$ cat src/rtl/mdu_pkg.sv
// Shared definitions for the multiply/divide unit: operand width and the
// operation codes decoded alongside the ALU control.
package mdu_pkg;

    localparam int MDU_WIDTH = 32;

    typedef enum logic [2:0] {
        MDU_OP_MULT  = 3'd0,
        MDU_OP_MULTU = 3'd1,
        MDU_OP_DIV   = 3'd2,
        MDU_OP_DIVU  = 3'd3,
        MDU_OP_MTHI  = 3'd4,
        MDU_OP_MTLO  = 3'd5
    } mduOp_e;

    // Signed variants take magnitudes up front and fix the signs at the end.
    function automatic logic opIsSigned(input logic [2:0] op);
        return (op == MDU_OP_MULT) || (op == MDU_OP_DIV);
    endfunction

endpackage

$ cat src/rtl/mdu_if.sv
// Request/result bundle between the EX stage and the multiply/divide unit.
// The master side issues start/op/a/b; the unit answers with busy and HI/LO.
interface mdu_if import mdu_pkg::*; #(parameter int WIDTH = MDU_WIDTH);

    logic             start;
    logic [2:0]       op;
    logic [WIDTH-1:0] a;
    logic [WIDTH-1:0] b;
    logic             busy;
    logic [WIDTH-1:0] hi;
    logic [WIDTH-1:0] lo;

    modport master (output start, op, a, b, input busy, hi, lo);
    modport slave  (input start, op, a, b, output busy, hi, lo);

endinterface

$ cat src/rtl/mdu_iter_core.sv
// One iteration of the unsigned magnitude datapath.
// Multiply: shift-add on {acc, multiplier}, consuming the multiplier LSB.
// Divide: restoring shift-subtract on {remainder, dividend}, producing one
// quotient bit into the LSB of the shift register.
module mdu_iter_core import mdu_pkg::*; #(
    parameter int WIDTH = MDU_WIDTH
) (
    input  logic             isDiv_i,
    input  logic [WIDTH-1:0] acc_i,
    input  logic [WIDTH-1:0] shift_i,
    input  logic [WIDTH-1:0] operand_i,
    output logic [WIDTH-1:0] acc_o,
    output logic [WIDTH-1:0] shift_o
);

    logic [WIDTH:0]   sum;
    logic [WIDTH:0]   shifted;
    logic [WIDTH-1:0] trial;
    logic             fits;

    // The subtraction only matters when it fits, so a WIDTH-bit difference is enough.
    always_comb begin
        sum     = {1'b0, acc_i} + (shift_i[0] ? {1'b0, operand_i} : '0);
        shifted = {acc_i, shift_i[WIDTH-1]};
        fits    = (shifted >= {1'b0, operand_i});
        trial   = shifted[WIDTH-1:0] - operand_i;
        if (isDiv_i) begin
            acc_o   = fits ? trial : shifted[WIDTH-1:0];
            shift_o = {shift_i[WIDTH-2:0], fits};
        end else begin
            acc_o   = sum[WIDTH:1];
            shift_o = {sum[0], shift_i[WIDTH-1:1]};
        end
    end

endmodule

$ cat src/rtl/mdu.sv
// Iterative multiply/divide unit beside the ALU. Works on operand magnitudes
// for WIDTH cycles, then spends one cycle restoring signs and writing HI/LO.
module mdu import mdu_pkg::*; #(
    parameter int WIDTH = MDU_WIDTH
) (
    input  logic  clk,
    input  logic  rst,
    mdu_if.slave  bus
);

    typedef enum logic [1:0] {S_IDLE, S_MUL, S_DIV, S_FIX} state_e;

    localparam int CW = $clog2(WIDTH);
    localparam logic [CW-1:0] LAST_STEP = CW'(WIDTH - 1);

    state_e           state_q;
    logic             busy_q;
    logic [WIDTH-1:0] hi_q;
    logic [WIDTH-1:0] lo_q;
    logic [WIDTH-1:0] acc_q;
    logic [WIDTH-1:0] shift_q;
    logic [WIDTH-1:0] operand_q;
    logic [CW-1:0]    count_q;
    logic             isDiv_q;
    logic             negRes_q;
    logic             negRem_q;
    logic             divZero_q;

    logic [WIDTH-1:0] acc_d;
    logic [WIDTH-1:0] shift_d;

    logic             aNeg;
    logic             bNeg;
    logic [WIDTH-1:0] absA;
    logic [WIDTH-1:0] absB;
    logic [2*WIDTH-1:0] product;
    logic [WIDTH-1:0] quotFix;
    logic [WIDTH-1:0] remFix;

    mdu_iter_core #(.WIDTH(WIDTH)) iterCore (
        .isDiv_i   (isDiv_q),
        .acc_i     (acc_q),
        .shift_i   (shift_q),
        .operand_i (operand_q),
        .acc_o     (acc_d),
        .shift_o   (shift_d)
    );

    // Magnitudes of the incoming operands; the most negative value maps to 2^(WIDTH-1).
    always_comb begin
        aNeg = opIsSigned(bus.op) & bus.a[WIDTH-1];
        bNeg = opIsSigned(bus.op) & bus.b[WIDTH-1];
        absA = aNeg ? ('0 - bus.a) : bus.a;
        absB = bNeg ? ('0 - bus.b) : bus.b;
    end

    // Sign restoration; a zero divisor forces the quotient to all ones regardless of signs.
    always_comb begin
        product = negRes_q ? ('0 - {acc_q, shift_q}) : {acc_q, shift_q};
        quotFix = divZero_q ? '1 : (negRes_q ? ('0 - shift_q) : shift_q);
        remFix  = negRem_q ? ('0 - acc_q) : acc_q;
    end

    // Control FSM with HI/LO and iteration registers; start is ignored outside IDLE.
    always_ff @(posedge clk) begin
        if (rst) begin
            state_q   <= S_IDLE;
            busy_q    <= 1'b0;
            hi_q      <= '0;
            lo_q      <= '0;
            acc_q     <= '0;
            shift_q   <= '0;
            operand_q <= '0;
            count_q   <= '0;
            isDiv_q   <= 1'b0;
            negRes_q  <= 1'b0;
            negRem_q  <= 1'b0;
            divZero_q <= 1'b0;
        end else begin
            case (state_q)
                S_IDLE: begin
                    if (bus.start) begin
                        case (bus.op)
                            MDU_OP_MULT, MDU_OP_MULTU, MDU_OP_DIV, MDU_OP_DIVU: begin
                                acc_q     <= '0;
                                shift_q   <= absA;
                                operand_q <= absB;
                                count_q   <= '0;
                                isDiv_q   <= bus.op[1];
                                negRes_q  <= aNeg ^ bNeg;
                                negRem_q  <= aNeg;
                                divZero_q <= (bus.b == '0);
                                busy_q    <= 1'b1;
                                state_q   <= bus.op[1] ? S_DIV : S_MUL;
                            end
                            MDU_OP_MTHI: hi_q <= bus.a;
                            MDU_OP_MTLO: lo_q <= bus.a;
                            default: ;
                        endcase
                    end
                end
                S_MUL, S_DIV: begin
                    acc_q   <= acc_d;
                    shift_q <= shift_d;
                    count_q <= count_q + 1'b1;
                    if (count_q == LAST_STEP) begin
                        state_q <= S_FIX;
                    end
                end
                S_FIX: begin
                    if (isDiv_q) begin
                        hi_q <= remFix;
                        lo_q <= quotFix;
                    end else begin
                        {hi_q, lo_q} <= product;
                    end
                    busy_q  <= 1'b0;
                    state_q <= S_IDLE;
                end
                default: state_q <= S_IDLE;
            endcase
        end
    end

    assign bus.busy = busy_q;
    assign bus.hi   = hi_q;
    assign bus.lo   = lo_q;

endmodule

$ cat src/flat_wrapper.sv
// flat-port wrapper written by rule: the top's interface ports become plain ports
module mdu_flat import mdu_pkg::*;
#(
    parameter int WIDTH = MDU_WIDTH
)
  (clk, rst, bus_start, bus_op, bus_a, bus_b, bus_busy, bus_hi, bus_lo);
  mdu_if #(.WIDTH(WIDTH)) bus_i ();
  input  logic clk;
  input  logic rst;
  input wire logic [$bits(bus_i.start)-1:0] bus_start;
  input wire logic [$bits(bus_i.op)-1:0] bus_op;
  input wire logic [$bits(bus_i.a)-1:0] bus_a;
  input wire logic [$bits(bus_i.b)-1:0] bus_b;
  output wire logic [$bits(bus_i.busy)-1:0] bus_busy;
  output wire logic [$bits(bus_i.hi)-1:0] bus_hi;
  output wire logic [$bits(bus_i.lo)-1:0] bus_lo;
  assign bus_i.start = bus_start;
  assign bus_i.op = bus_op;
  assign bus_i.a = bus_a;
  assign bus_i.b = bus_b;
  assign bus_busy = bus_i.busy;
  assign bus_hi = bus_i.hi;
  assign bus_lo = bus_i.lo;
  mdu #(.WIDTH(WIDTH)) u_core (.clk(clk), .rst(rst), .bus(bus_i));
endmodule
$ cat config.mk
export PLATFORM = ihp-sg13g2
export DESIGN_NAME = mdu_flat
export DESIGN_NICKNAME = d
export VERILOG_FILES = /design/src/rtl/mdu_pkg.sv /design/src/rtl/mdu_if.sv /design/src/rtl/mdu_iter_core.sv /design/src/rtl/mdu.sv /design/src/flat_wrapper.sv
export SDC_FILE = /design/constraint.sdc
export NUM_CORES = 1
export LEC_CHECK = 0
export BUFFER_PORTS_ARGS = -buffer_cell sg13g2_buf_4
export CAP_MARGIN = 20
export CORE_ASPECT_RATIO = 0.5
export CORE_MARGIN = 25
export CORE_UTILIZATION = 51
export DETAILED_ROUTE_END_ITERATION = 8
export HOLD_SLACK_MARGIN = 0.1
export PLACE_DENSITY = 0.69
export SYNTH_ARGS = -nofsm -noshare
export SYNTH_HDL_FRONTEND = slang
export SYNTH_SLANG_ARGS = --single-unit
$ cat constraint.sdc
create_clock -name clk -period 4.12 [get_ports clk]
set_input_delay 0.206 -clock clk [delete_from_list [all_inputs] [get_ports clk]]
set_output_delay 0.206 -clock clk [all_outputs]
set_load 0.005 [all_outputs]
==> results of run 1 <==
critical path: cells and delay by family (launching register included):
kind            cells  cell delay, ns
buf+inv             2            0.49
compound gates      6            0.99
simple gates        5            1.09
flops               1            0.29
xor+xnor            1            0.11
kinds of logic after synthesis:
logic type,count (synthesis),synth area share
AND/OR/NAND/NOR,890,0.263
AO/OA/AOI/OAI,575,0.201
buffers and inverters,414,0.106
XOR/XNOR,244,0.121
flip-flops,172,0.289
multiplexers,32,0.0199
other,1,0.000249
how the worst max path moves through the flow:
stage / from / to / depth (start not counted)
after floorplan: bus_a[1] / u_core.shift_q[30]$_SDFFE_PP0P_ / 19
after global placement: u_core.shift_q[0]$_SDFFE_PP0P_ / u_core.bus.hi[24]$_SDFFE_PP0P_ / 12
after detailed placement: u_core.shift_q[31]$_SDFFE_PP0P_ / u_core.acc_q[23]$_SDFFE_PP0P_ / 14
after CTS: u_core.shift_q[31]$_SDFFE_PP0P_ / u_core.acc_q[23]$_SDFFE_PP0P_ / 14
after global routing: u_core.shift_q[31]$_SDFFE_PP0P_ / u_core.acc_q[23]$_SDFFE_PP0P_ / 14
final: u_core.shift_q[31]$_SDFFE_PP0P_ / u_core.acc_q[23]$_SDFFE_PP0P_ / 14
metrics by stage:
step | setup WS [ns] | std cells | total power [mW]
global placement | 1.21 | 2514 | 3.56
floorplan | 1.81 | 2499 | 3.29
global route | 0.857 | 2578 | 6.21
detailed placement | 1.16 | 2514 | 3.57
CTS | 1.15 | 2578 | 6.00
finish | 1.04 | 2578 | 6.01
per-layer routing:
| metal | share of wire | global-route usage | vias up |
|---|---|---|---|
| Metal5 | 0.0025 | 0 | - |
| Metal2 | 0.47 | 0.237 | 7360 |
| Metal4 | 0.038 | 0.000646 | 14 |
| Metal1 | - | - | 8251 |
| Metal3 | 0.49 | 0.194 | 494 |
what timing repair did:
action / in CTS / in global routing
setup buffers: 0 / 0
hold buffers: 3 / 0
gates resized for setup: 0 / 0
hold endpoints to repair: 7 / 0
layout make-up:
type | count | area [µm²]
Fill cell | 3166 | 22600
Sequential cell | 172 | 8430
Multi-Input combinational cell | 1741 | 17600
Clock buffer | 49 | 2220
Timing Repair Buffer | 346 | 3510
Clock inverter | 12 | 65.3
Tie cell | 172 | 1250
Inverter | 86 | 468
power groups by stage:
stage	clock network (mW)	registers [mW]	logic (mW)
final	2.42	2.50	1.08
after global routing	2.51	2.52	1.19
after CTS	2.43	2.50	1.06
after detailed placement	0	2.52	1.05
after global placement	0	2.52	1.05
after floorplan	0	2.44	0.851
flip-flops by register name (all words and copies together), names as in the netlist:
register,cells
u_core.shift_q,32
u_core.bus.lo,32
u_core.negRem_q,1
u_core.divZero_q,1
u_core.acc_q,32
u_core.isDiv_q,1
u_core.negRes_q,1
u_core.count_q,5
u_core.state_q,2
u_core.bus.hi,32
u_core.bus.busy,1
u_core.operand_q,32
placed cells by master (no fill, tap or decap), types with 98 or more instances in the layout:
master    count
inv_1        98
nand2_1     212
buf_4       134
nor2_1      249
tiehi       172
buf_1       209
xnor2_1     167
o21ai_1     229
a21oi_1     185
dfrbpq_1    172
==> results.yml, run 1 <==
clock_network:
  clkTransAtPathRegs_ns: 0.02
  cts.sinks: 172
  cts-htree-levels: 5
  clock_latency_ns: 0.30
  clockRootBuffer: "buf_16"
  cts_tree: "done"
  clock_path_buffers: 3
  cts_buffers: 49
synth:
  netlist_instances: 2328
  synth_top_area_share: 0.289
  yosysMostFrequentCell: "buf_1"
  synthTopCellsByArea: "dfrbpq_1 29%, xnor2_1 8.3%, o21ai_1 7.1%"
  synth_largest_area_cell: "dfrbpq_1"
  avgSynthCellArea_um2: 12.5
  synth_seq_cells: 172
  yosysSeqAreaShare: 0.289
  synthFlopType: "dfrbpq_1"
  synth.distinct_cells: 36
  synth_warnings: 1
  synth_common_cells: "273 x buf_1, 249 x nor2_1, 229 x o21ai_1"
  syn-cell-area_um2: 29200
power_and_ir_drop:
  power.density_nw_per_um2: 179
  combinationalPowerShare: 0.180
  pwr-share-clk: 0.403
  total_leakage_power_nw: 1580
  p_sw_frac: 0.241
  power_frac_seq: 0.417
  p_sw_mw: 1.45
  internal-power_mw: 4.56
  vdd_ir_drop_max_mv: 8.52
floorplan:
  tap_cells: 0
  coreArea_um2: 56100
  core.rowCount: 44
  ioPinCount: 135
  fp.dieH_um: 219
  initial_utilization: 0.519
  dieArea_um2: 85000
  die_x_um: 388
drt:
  metal3WireLength_mm: 34.7
  antenna_left: 0
  metal2_length_mm: 33.7
  drt_iter0_drc: 1142
  route.detailed.drc: 0
  drt-wirelength-per-cell_um: 27.6
  vias: 16119
  dr.pass1.iters: 5
  wl_metal4_mm: 2.69
  drt_wl_total_mm: 71.3
  vias_per_cell: 6.25
global_routing:
  grt_pass1_wl_mm: 108
  antenna_found_initial: 0
  grt_pass1_vias: 15939
  grt_max_degree: 17
  overflow: 0
  grtUsageTotal: 0.107
critical_path:
  r2r-end: "u_core.acc_q[23]$_SDFFE_PP0P_"
  start_kind: "flop"
  end_kind: "flop"
  reg2reg_depth: 14
  critPathSlowestCell: "nor3_1"
  worstPathRequired_ns: 4.30
  timing.rr.start: "u_core.shift_q[31]$_SDFFE_PP0P_"
  crit_type: "flop to flop"
  regToRegSetupSlack_ns: 1.04
  crit_top_cell: "a21oi_1"
  critPathMaxStageDelay_ns: 0.36
  crit_arrival_ns: 3.26
  crit_chain: "nor2b_1 -> a221oi_1 -> nand4_1 -> a21oi_1 -> o21ai_1 -> a21oi_1 -> nor4_1 -> nor3_1 -> buf_1 -> buf_1 -> nand2_1 -> xor2_1 -> a21oi_1 -> a21o_1"
  worstPathMaxFanout: 8
timing:
  drv_fanout: 1
  skew_ns: 0.0124
  hold_viol_final: 0
  tightest_slew_ns: 0.699
  whs_ns: 0.146
  fin_setup_tns_ns: 0
  max_slew_margin: 0.721
  finalSetupViolCount: 0
  period_needed_ns: 3.08
  post-route-period-util: 0.747
  rsz0062_at_grt: "no"
  final_max_slew_viol_count: 0
  timing.fmax_ghz: 0.325
placed_design:
  io_buffers: 134
  routabilityCongestion: 0.506
  dp_hpwl_mm: 56.8
  place_area_um2: 31200
worst_hold_path:
  holdPathStages: 3
  holdPathEnd: "u_core.shift_q[27]$_SDFFE_PP0P_"
  hp-class: "input port to flop"
  min_from: "bus_a[27]"
cells_and_area:
  design_area_um2: 33600
  n_antenna_cell: 0
  fin_util: 0.598
  fin_nets: 2638
  area_delta_synth_final_pct: 15.1
  layout-drive-gt1-share: 0.0784
outcome:
  status: "complete, but fails checks"
  violations: "max-fanout violations"
flow_run:
  maxCapViolCount: 0
Power figures use the tool's default switching activity.
==> inputs of run 2 (changes only) <==
Settings changed: ABC_AREA set to 1, PLACE_DENSITY 0.69 to 0.72.
Clock period 4.12 ns to 2.5 ns, I/O delays scaled along.
==> run 2 against run 1 <==
  * The run ends with max-fanout violations, negative setup slack unresolved
  * Core utilization is 21 points higher
  * Cell area is 19% higher
  * Count of clock-buffer cells in the layout stayed put
  * Power grew to 3.4 times the previous value
  * Worst setup slack worse by 2.8 ns
  * Clock skew is 0.0023 ns higher
  * Largest cell class unchanged
==> results.yml, run 2 <==
cells_and_area:
  fillers: 1954
  register_area_um2: 8440
  fin_nets: 3522
  area_delta_synth_final_pct: 54.2
  n_antenna_cell: 0
  layout-drive-gt1-share: 0.170
  multi_input_area_um2: 15500
  design_area_um2: 40000
  layout_commonest_cell: "buf_1"
  final_cell_mix: "926 x buf_1, 299 x a21oi_1, 270 x nand2_1, 205 x o21ai_1, 184 x inv_1"
  fin_util: 0.810
floorplan:
  dieArea_um2: 77200
  fp.dieH_um: 209
  die_x_um: 369
  coreArea_um2: 49300
  ioPinCount: 135
  core.rowCount: 41
  initial_utilization: 0.525
  tap_cells: 0
synth:
  synthFlopType: "dfrbpq_1"
  synth_top_area_share: 0.325
  avgSynthCellArea_um2: 11.7
  synth_largest_area_cell: "dfrbpq_1"
  synth_warnings: 1
  yosysSeqAreaShare: 0.325
  yosysMostFrequentCell: "a21oi_1"
  synth_seq_cells: 172
  syn-cell-area_um2: 25900
  synthTopCellsByArea: "dfrbpq_1 33%, a21oi_1 13%, nand2_1 9.6%"
  netlist_instances: 2206
  synth_common_cells: "358 x a21oi_1, 343 x nand2_1, 205 x o21ai_1"
  synth.distinct_cells: 35
placed_design:
  routabilityCongestion: 0.533
  io_buffers: 134
  dp_hpwl_mm: 55.9
  place_area_um2: 31600
critical_path:
  cp-endpoint: "u_core.bus.lo[10]$_SDFFE_PP0P_"
  regToRegSetupSlack_ns: -1.78
  crit_arrival_ns: 4.46
  timing.rr.start: "u_core.shift_q[0]$_SDFFE_PP0P_"
  worstPathRequired_ns: 2.67
  start_kind: "flop"
  critPathSlowestCell: "nand3_1"
  startpoint: "u_core.shift_q[0]$_SDFFE_PP0P_"
  critPathMaxStageDelay_ns: 0.20
  crit_type: "flop to flop"
  r2r-end: "u_core.bus.lo[10]$_SDFFE_PP0P_"
  worstPathMaxFanout: 2
  crit_top_cell: "buf_1"
  end_kind: "flop"
  reg2reg_depth: 46
clock_network:
  clock_latency_ns: 0.31
  clockRootBuffer: "buf_16"
  cts.sinks: 172
  cts-htree-levels: 5
  clkTransAtPathRegs_ns: 0.02
  cts_tree: "done"
  clock_path_buffers: 3
  cts_buffers: 49
timing:
  rsz0062_at_grt: "yes"
  post-route-period-util: 1.71
  setup_ws_ns: -1.78
  final_max_slew_viol_count: 0
  skew_ns: 0.0147
  hold_viol_final: 0
  max_slew_margin: 0.710
  whs_ns: 0.129
  period_needed_ns: 4.28
  tightest_slew_ns: 0.728
  finalSetupViolCount: 106
  timing.fmax_ghz: 0.234
  drv_fanout: 1
global_routing:
  antenna_found_initial: 0
  grt_pass1_vias: 20522
  grt_max_degree: 17
  grtUsageTotal: 0.155
  overflow: 0
  grt_pass1_wl_mm: 143
flow_run:
  maxCapViolCount: 0
drt:
  drt_iter0_drc: 2220
  vias: 21490
  vias_per_cell: 6.21
  drt-wirelength-per-cell_um: 28.2
  dr.pass1.iters: 5
  drt_wl_total_mm: 97.6
  antenna_left: 0
  route.detailed.drc: 0
worst_hold_path:
  hp-class: "input port to flop"
  holdPathStages: 4
power_and_ir_drop:
  p_total_mw: 20.5
  total_leakage_power_nw: 932
  vdd_ir_drop_max_mv: 19.0
  power.density_nw_per_um2: 513
outcome:
  status: "complete, but fails checks"
  violations: "max-fanout violations, negative setup slack"
[run 2: area by class of cell]
cell class / instances / area share
sequential: 172 / 0.211
multi-input combinational: 1622 / 0.389
inverter: 209 / 0.0328
timing repair buffer: 1226 / 0.279
tie: 172 / 0.0312
clock inverter: 12 / 0.00163
clock buffer: 49 / 0.0556
[run 2: logic make-up after synthesis]
logic type,count (synthesis),share of synthesized area
XOR/XNOR,94,0.0527
flip-flops,172,0.325
AO/OA/AOI/OAI,667,0.243
other,1,0.000280
AND/OR/NAND/NOR,861,0.271
buffers and inverters,411,0.108
[run 2: per-layer routing]
layer / share of wire / up-vias / wire [µm] / track usage
Metal3: 0.40 / 2003 / 38600 / 0.226
Metal4: 0.17 / 95 / 16200 / 0.0463
Metal5: 0.0044 / - / 432 / 0
Metal1: - / 9758 / - / -
Metal2: 0.43 / 9634 / 42400 / 0.369
[run 2: stage by stage]
step | setup slack, ns | std cells | TNS [ns]
detailed placement | -0.806 | 2809 | -47.17
global route | -1.85 | 3462 | -126.65
floorplan | -0.965 | 2377 | -28.60
CTS | -0.801 | 3572 | -48.55
finish | -1.78 | 3462 | -108.09
global placement | -0.758 | 2809 | -40.96
[run 2: worst max-delay path, delay by kind of cell (launching register included)]
| family | cells | cell delay [ns] |
|---|---|---|
| buffers and inverters | 35 | 2.77 |
| DFF | 1 | 0.19 |
| and+or+nand+nor | 8 | 0.93 |
| AOI/OAI and AO/OA | 3 | 0.27 |
[run 2: repair_timing]
item / 4_1_cts / 5_1_grt
pin swaps: 60 / 119
hold endpoints to repair: 38 / 0
setup buffers: 680 / 175
setup endpoints to repair: 81 / 113
resized for setup: 103 / 192
hold buffers: 34 / 0
[run 2: where the power goes]
| group | internal [mW] | total [mW] | switching (mW) |
|---|---|---|---|
| clock | 2.86 | 4.07 | 1.22 |
| combinational | 4.93 | 11.3 | 6.33 |
| sequential | 4.64 | 5.16 | 0.518 |
[run 2: worst min-delay path by stage]
stage / slack, ns / endpoint / startpoint
2_1_floorplan: 0.22 / u_core.operand_q[0]$_SDFFE_PP0P_ / bus_b[0]
6_report: 0.13 / u_core.operand_q[6]$_SDFFE_PP0P_ / bus_b[6]
3_3_place_gp: 0.28 / u_core.acc_q[31]$_SDFFE_PP0P_ / rst
4_1_cts: 0.10 / u_core.shift_q[10]$_SDFFE_PP0P_ / bus_a[10]
5_1_grt: 0.10 / u_core.operand_q[6]$_SDFFE_PP0P_ / bus_b[6]
3_5_place_dp: 0.28 / u_core.acc_q[31]$_SDFFE_PP0P_ / rst
==> inputs of run 3 (changes only) <==
Settings changed: CORE_ASPECT_RATIO 0.5 to 0.75.
==> run 3 against run 2 <==
  * The flow still finishes with violations (max-fanout violations, negative setup slack)
  * Clock skew is 0.0066 ns lower
  * Cell count shrank 6.9%
  * Highest routed layer unchanged
  * Non-clock buffer count shrank 239
  * Sequential power down 1%
  * Power fell by 12%
  * Critical path depth down 1
  * Cell area down 7.3%
  * Worst setup slack better by 0.44 ns
  * Combinational power down 12%
  * Count of clock-buffer cells in the layout did not move
==> results.yml, run 3 (synthesis results as in run 2) <==
clock_network:
  cts-htree-levels: 5
  clockRootBuffer: "buf_8"
  clock_latency_ns: 0.39
  clock_path_buffers: 3
  cts_buffers: 49
  clkTransAtPathRegs_ns: 0.03
  cts_tree: "done"
  cts.sinks: 172
timing:
  final_max_slew_viol_count: 0
  tightest_slew_ns: 0.456
  period_needed_ns: 3.84
  timing.fmax_ghz: 0.260
  skew_ns: 0.00815
  rsz0062_at_grt: "yes"
  max_slew_margin: 0.818
  hold_viol_final: 0
  setup_ws_ns: -1.34
  finalSetupViolCount: 86
  drv_fanout: 1
  post-route-period-util: 1.54
  whs_ns: 0.128
power_and_ir_drop:
  power_frac_seq: 0.283
  power.density_nw_per_um2: 485
  p_sw_frac: 0.391
  total_leakage_power_nw: 1070
  internal-power_mw: 10.9
  combinationalPowerShare: 0.554
  pwr-share-clk: 0.163
  vdd_ir_drop_max_mv: 17.4
  p_sw_mw: 7.03
global_routing:
  grt_pass1_wl_mm: 122
  grtUsageTotal: 0.133
  grt_pass1_vias: 17992
  antenna_found_initial: 0
  grt_max_degree: 17
  overflow: 0
drt:
  drt-wirelength-per-cell_um: 25.7
  metal2_length_mm: 38.3
  dr.pass1.iters: 5
  route.detailed.drc: 0
  wl_metal4_mm: 8.90
  drt_wl_total_mm: 82.8
  vias_per_cell: 6.06
  antenna_left: 0
  vias: 19527
  metal3WireLength_mm: 35.5
  drt_iter0_drc: 1589
critical_path:
  regToRegSetupSlack_ns: -1.34
  worstPathMaxFanout: 2
  reg2reg_depth: 45
  start_kind: "flop"
  critPathSlowestCell: "dfrbpq_2"
  crit_arrival_ns: 4.10
  worstPathRequired_ns: 2.76
  crit_top_cell: "buf_1"
  critPathMaxStageDelay_ns: 0.19
  path_depth: 45
  critPathTopFamily: "buffers and inverters"
  crit_buf_inv: 25
  crit_type: "flop to flop"
  end_kind: "flop"
cells_and_area:
  layout-drive-gt1-share: 0.136
  final_cell_mix: "732 x buf_1, 329 x a21oi_1, 284 x nand2_1, 205 x o21ai_1, 199 x inv_1"
  fin_cells: 3223
  multi_input_area_um2: 15300
  n_antenna_cell: 0
  fillers: 2394
  register_area_um2: 8440
  design_area_um2: 37000
  layout_commonest_cell: "buf_1"
  fin_nets: 3283
  area_delta_synth_final_pct: 42.9
outcome:
  violations: "max-fanout violations, negative setup slack"
  status: "complete, but fails checks"
floorplan:
  die_x_um: 310
  coreArea_um2: 50100
  fp.dieH_um: 245
  initial_utilization: 0.518
  dieArea_um2: 76100
  core.rowCount: 51
  ioPinCount: 135
  tap_cells: 0
placed_design:
  dpl.cell_count: 2835
  place_area_um2: 31900
  routabilityCongestion: 0.518
  dp_hpwl_mm: 59.6
  io_buffers: 134
flow_run:
  maxCapViolCount: 0
worst_hold_path:
  holdPathStages: 6
  hp-class: "input port to flop"
## run 3: power by group through the flow
stage                     Clock [mW]  Sequential, mW  Combinational (mW)
final                           2.93            5.09                9.94
after global routing            3.05            5.14                10.8
after CTS                       2.91            5.07                8.62
after detailed placement           0            5.10                7.17
after global placement             0            5.08                6.93
after floorplan                    0            4.80                5.04
## run 3: worst paths after layout
| kind | startpoint | endpoint |
|---|---|---|
| setup / recovery | u_core.shift_q[0]$_SDFFE_PP0P_ | u_core.bus.lo[20]$_SDFFE_PP0P_ |
| hold / removal | bus_b[7] | u_core.operand_q[8]$_SDFFE_PP0P_ |
| hold reg to reg | u_core.negRem_q$_SDFFE_PP0P_ | u_core.negRem_q$_SDFFE_PP0P_ |
| setup reg to reg | u_core.shift_q[0]$_SDFFE_PP0P_ | u_core.bus.lo[20]$_SDFFE_PP0P_ |
## run 3: metal layers
| layer | vias up | GRT usage | part of all wire |
|---|---|---|---|
| Metal5 | - | 0 | 0.0017 |
| Metal4 | 31 | 0.00951 | 0.11 |
| Metal3 | 1350 | 0.213 | 0.43 |
| Metal2 | 8866 | 0.322 | 0.46 |
| Metal1 | 9280 | - | - |
## run 3: layout make-up
class | instances | share of cell area
flip-flops and latches | 172 | 0.228
clock buffers | 49 | 0.0406
multi-input cells | 1622 | 0.412
tie cells | 172 | 0.0337
repair buffers | 987 | 0.250
inverters | 209 | 0.0338
clock inverters | 12 | 0.00176
## run 3: worst min-delay path, delay by kind of cell
| family | cells | cell delay [ns] |
|---|---|---|
| buffers and inverters | 3 | 0.17 |
| AOI/OAI and AO/OA | 2 | 0.12 |
| xor gates and xnor gates | 1 | 0.08 |
## run 3: timing repair
| item | 4_1_cts | 5_1_grt |
|---|---|---|
| hold endpoints to repair | 91 | 2 |
| endpoints found under the setup margin | 81 | 96 |
| hold buffers | 65 | 2 |
| setup buffers | 160 | 128 |
| pin swaps | 29 | 42 |
| resized for setup | 29 | 78 |
## run 3: per-stage QoR
stage,setup TNS [ns],worst slack (ns),power [mW],utilization
6_report,-67.58,-1.34,18.0,0.740
5_1_grt,-88.70,-1.52,19.0,0.740
4_1_cts,-45.62,-0.832,16.6,0.717
3_5_place_dp,-54.07,-0.858,12.3,0.637
3_3_place_gp,-42.86,-0.691,12.0,0.637
2_1_floorplan,-28.60,-0.965,9.83,-
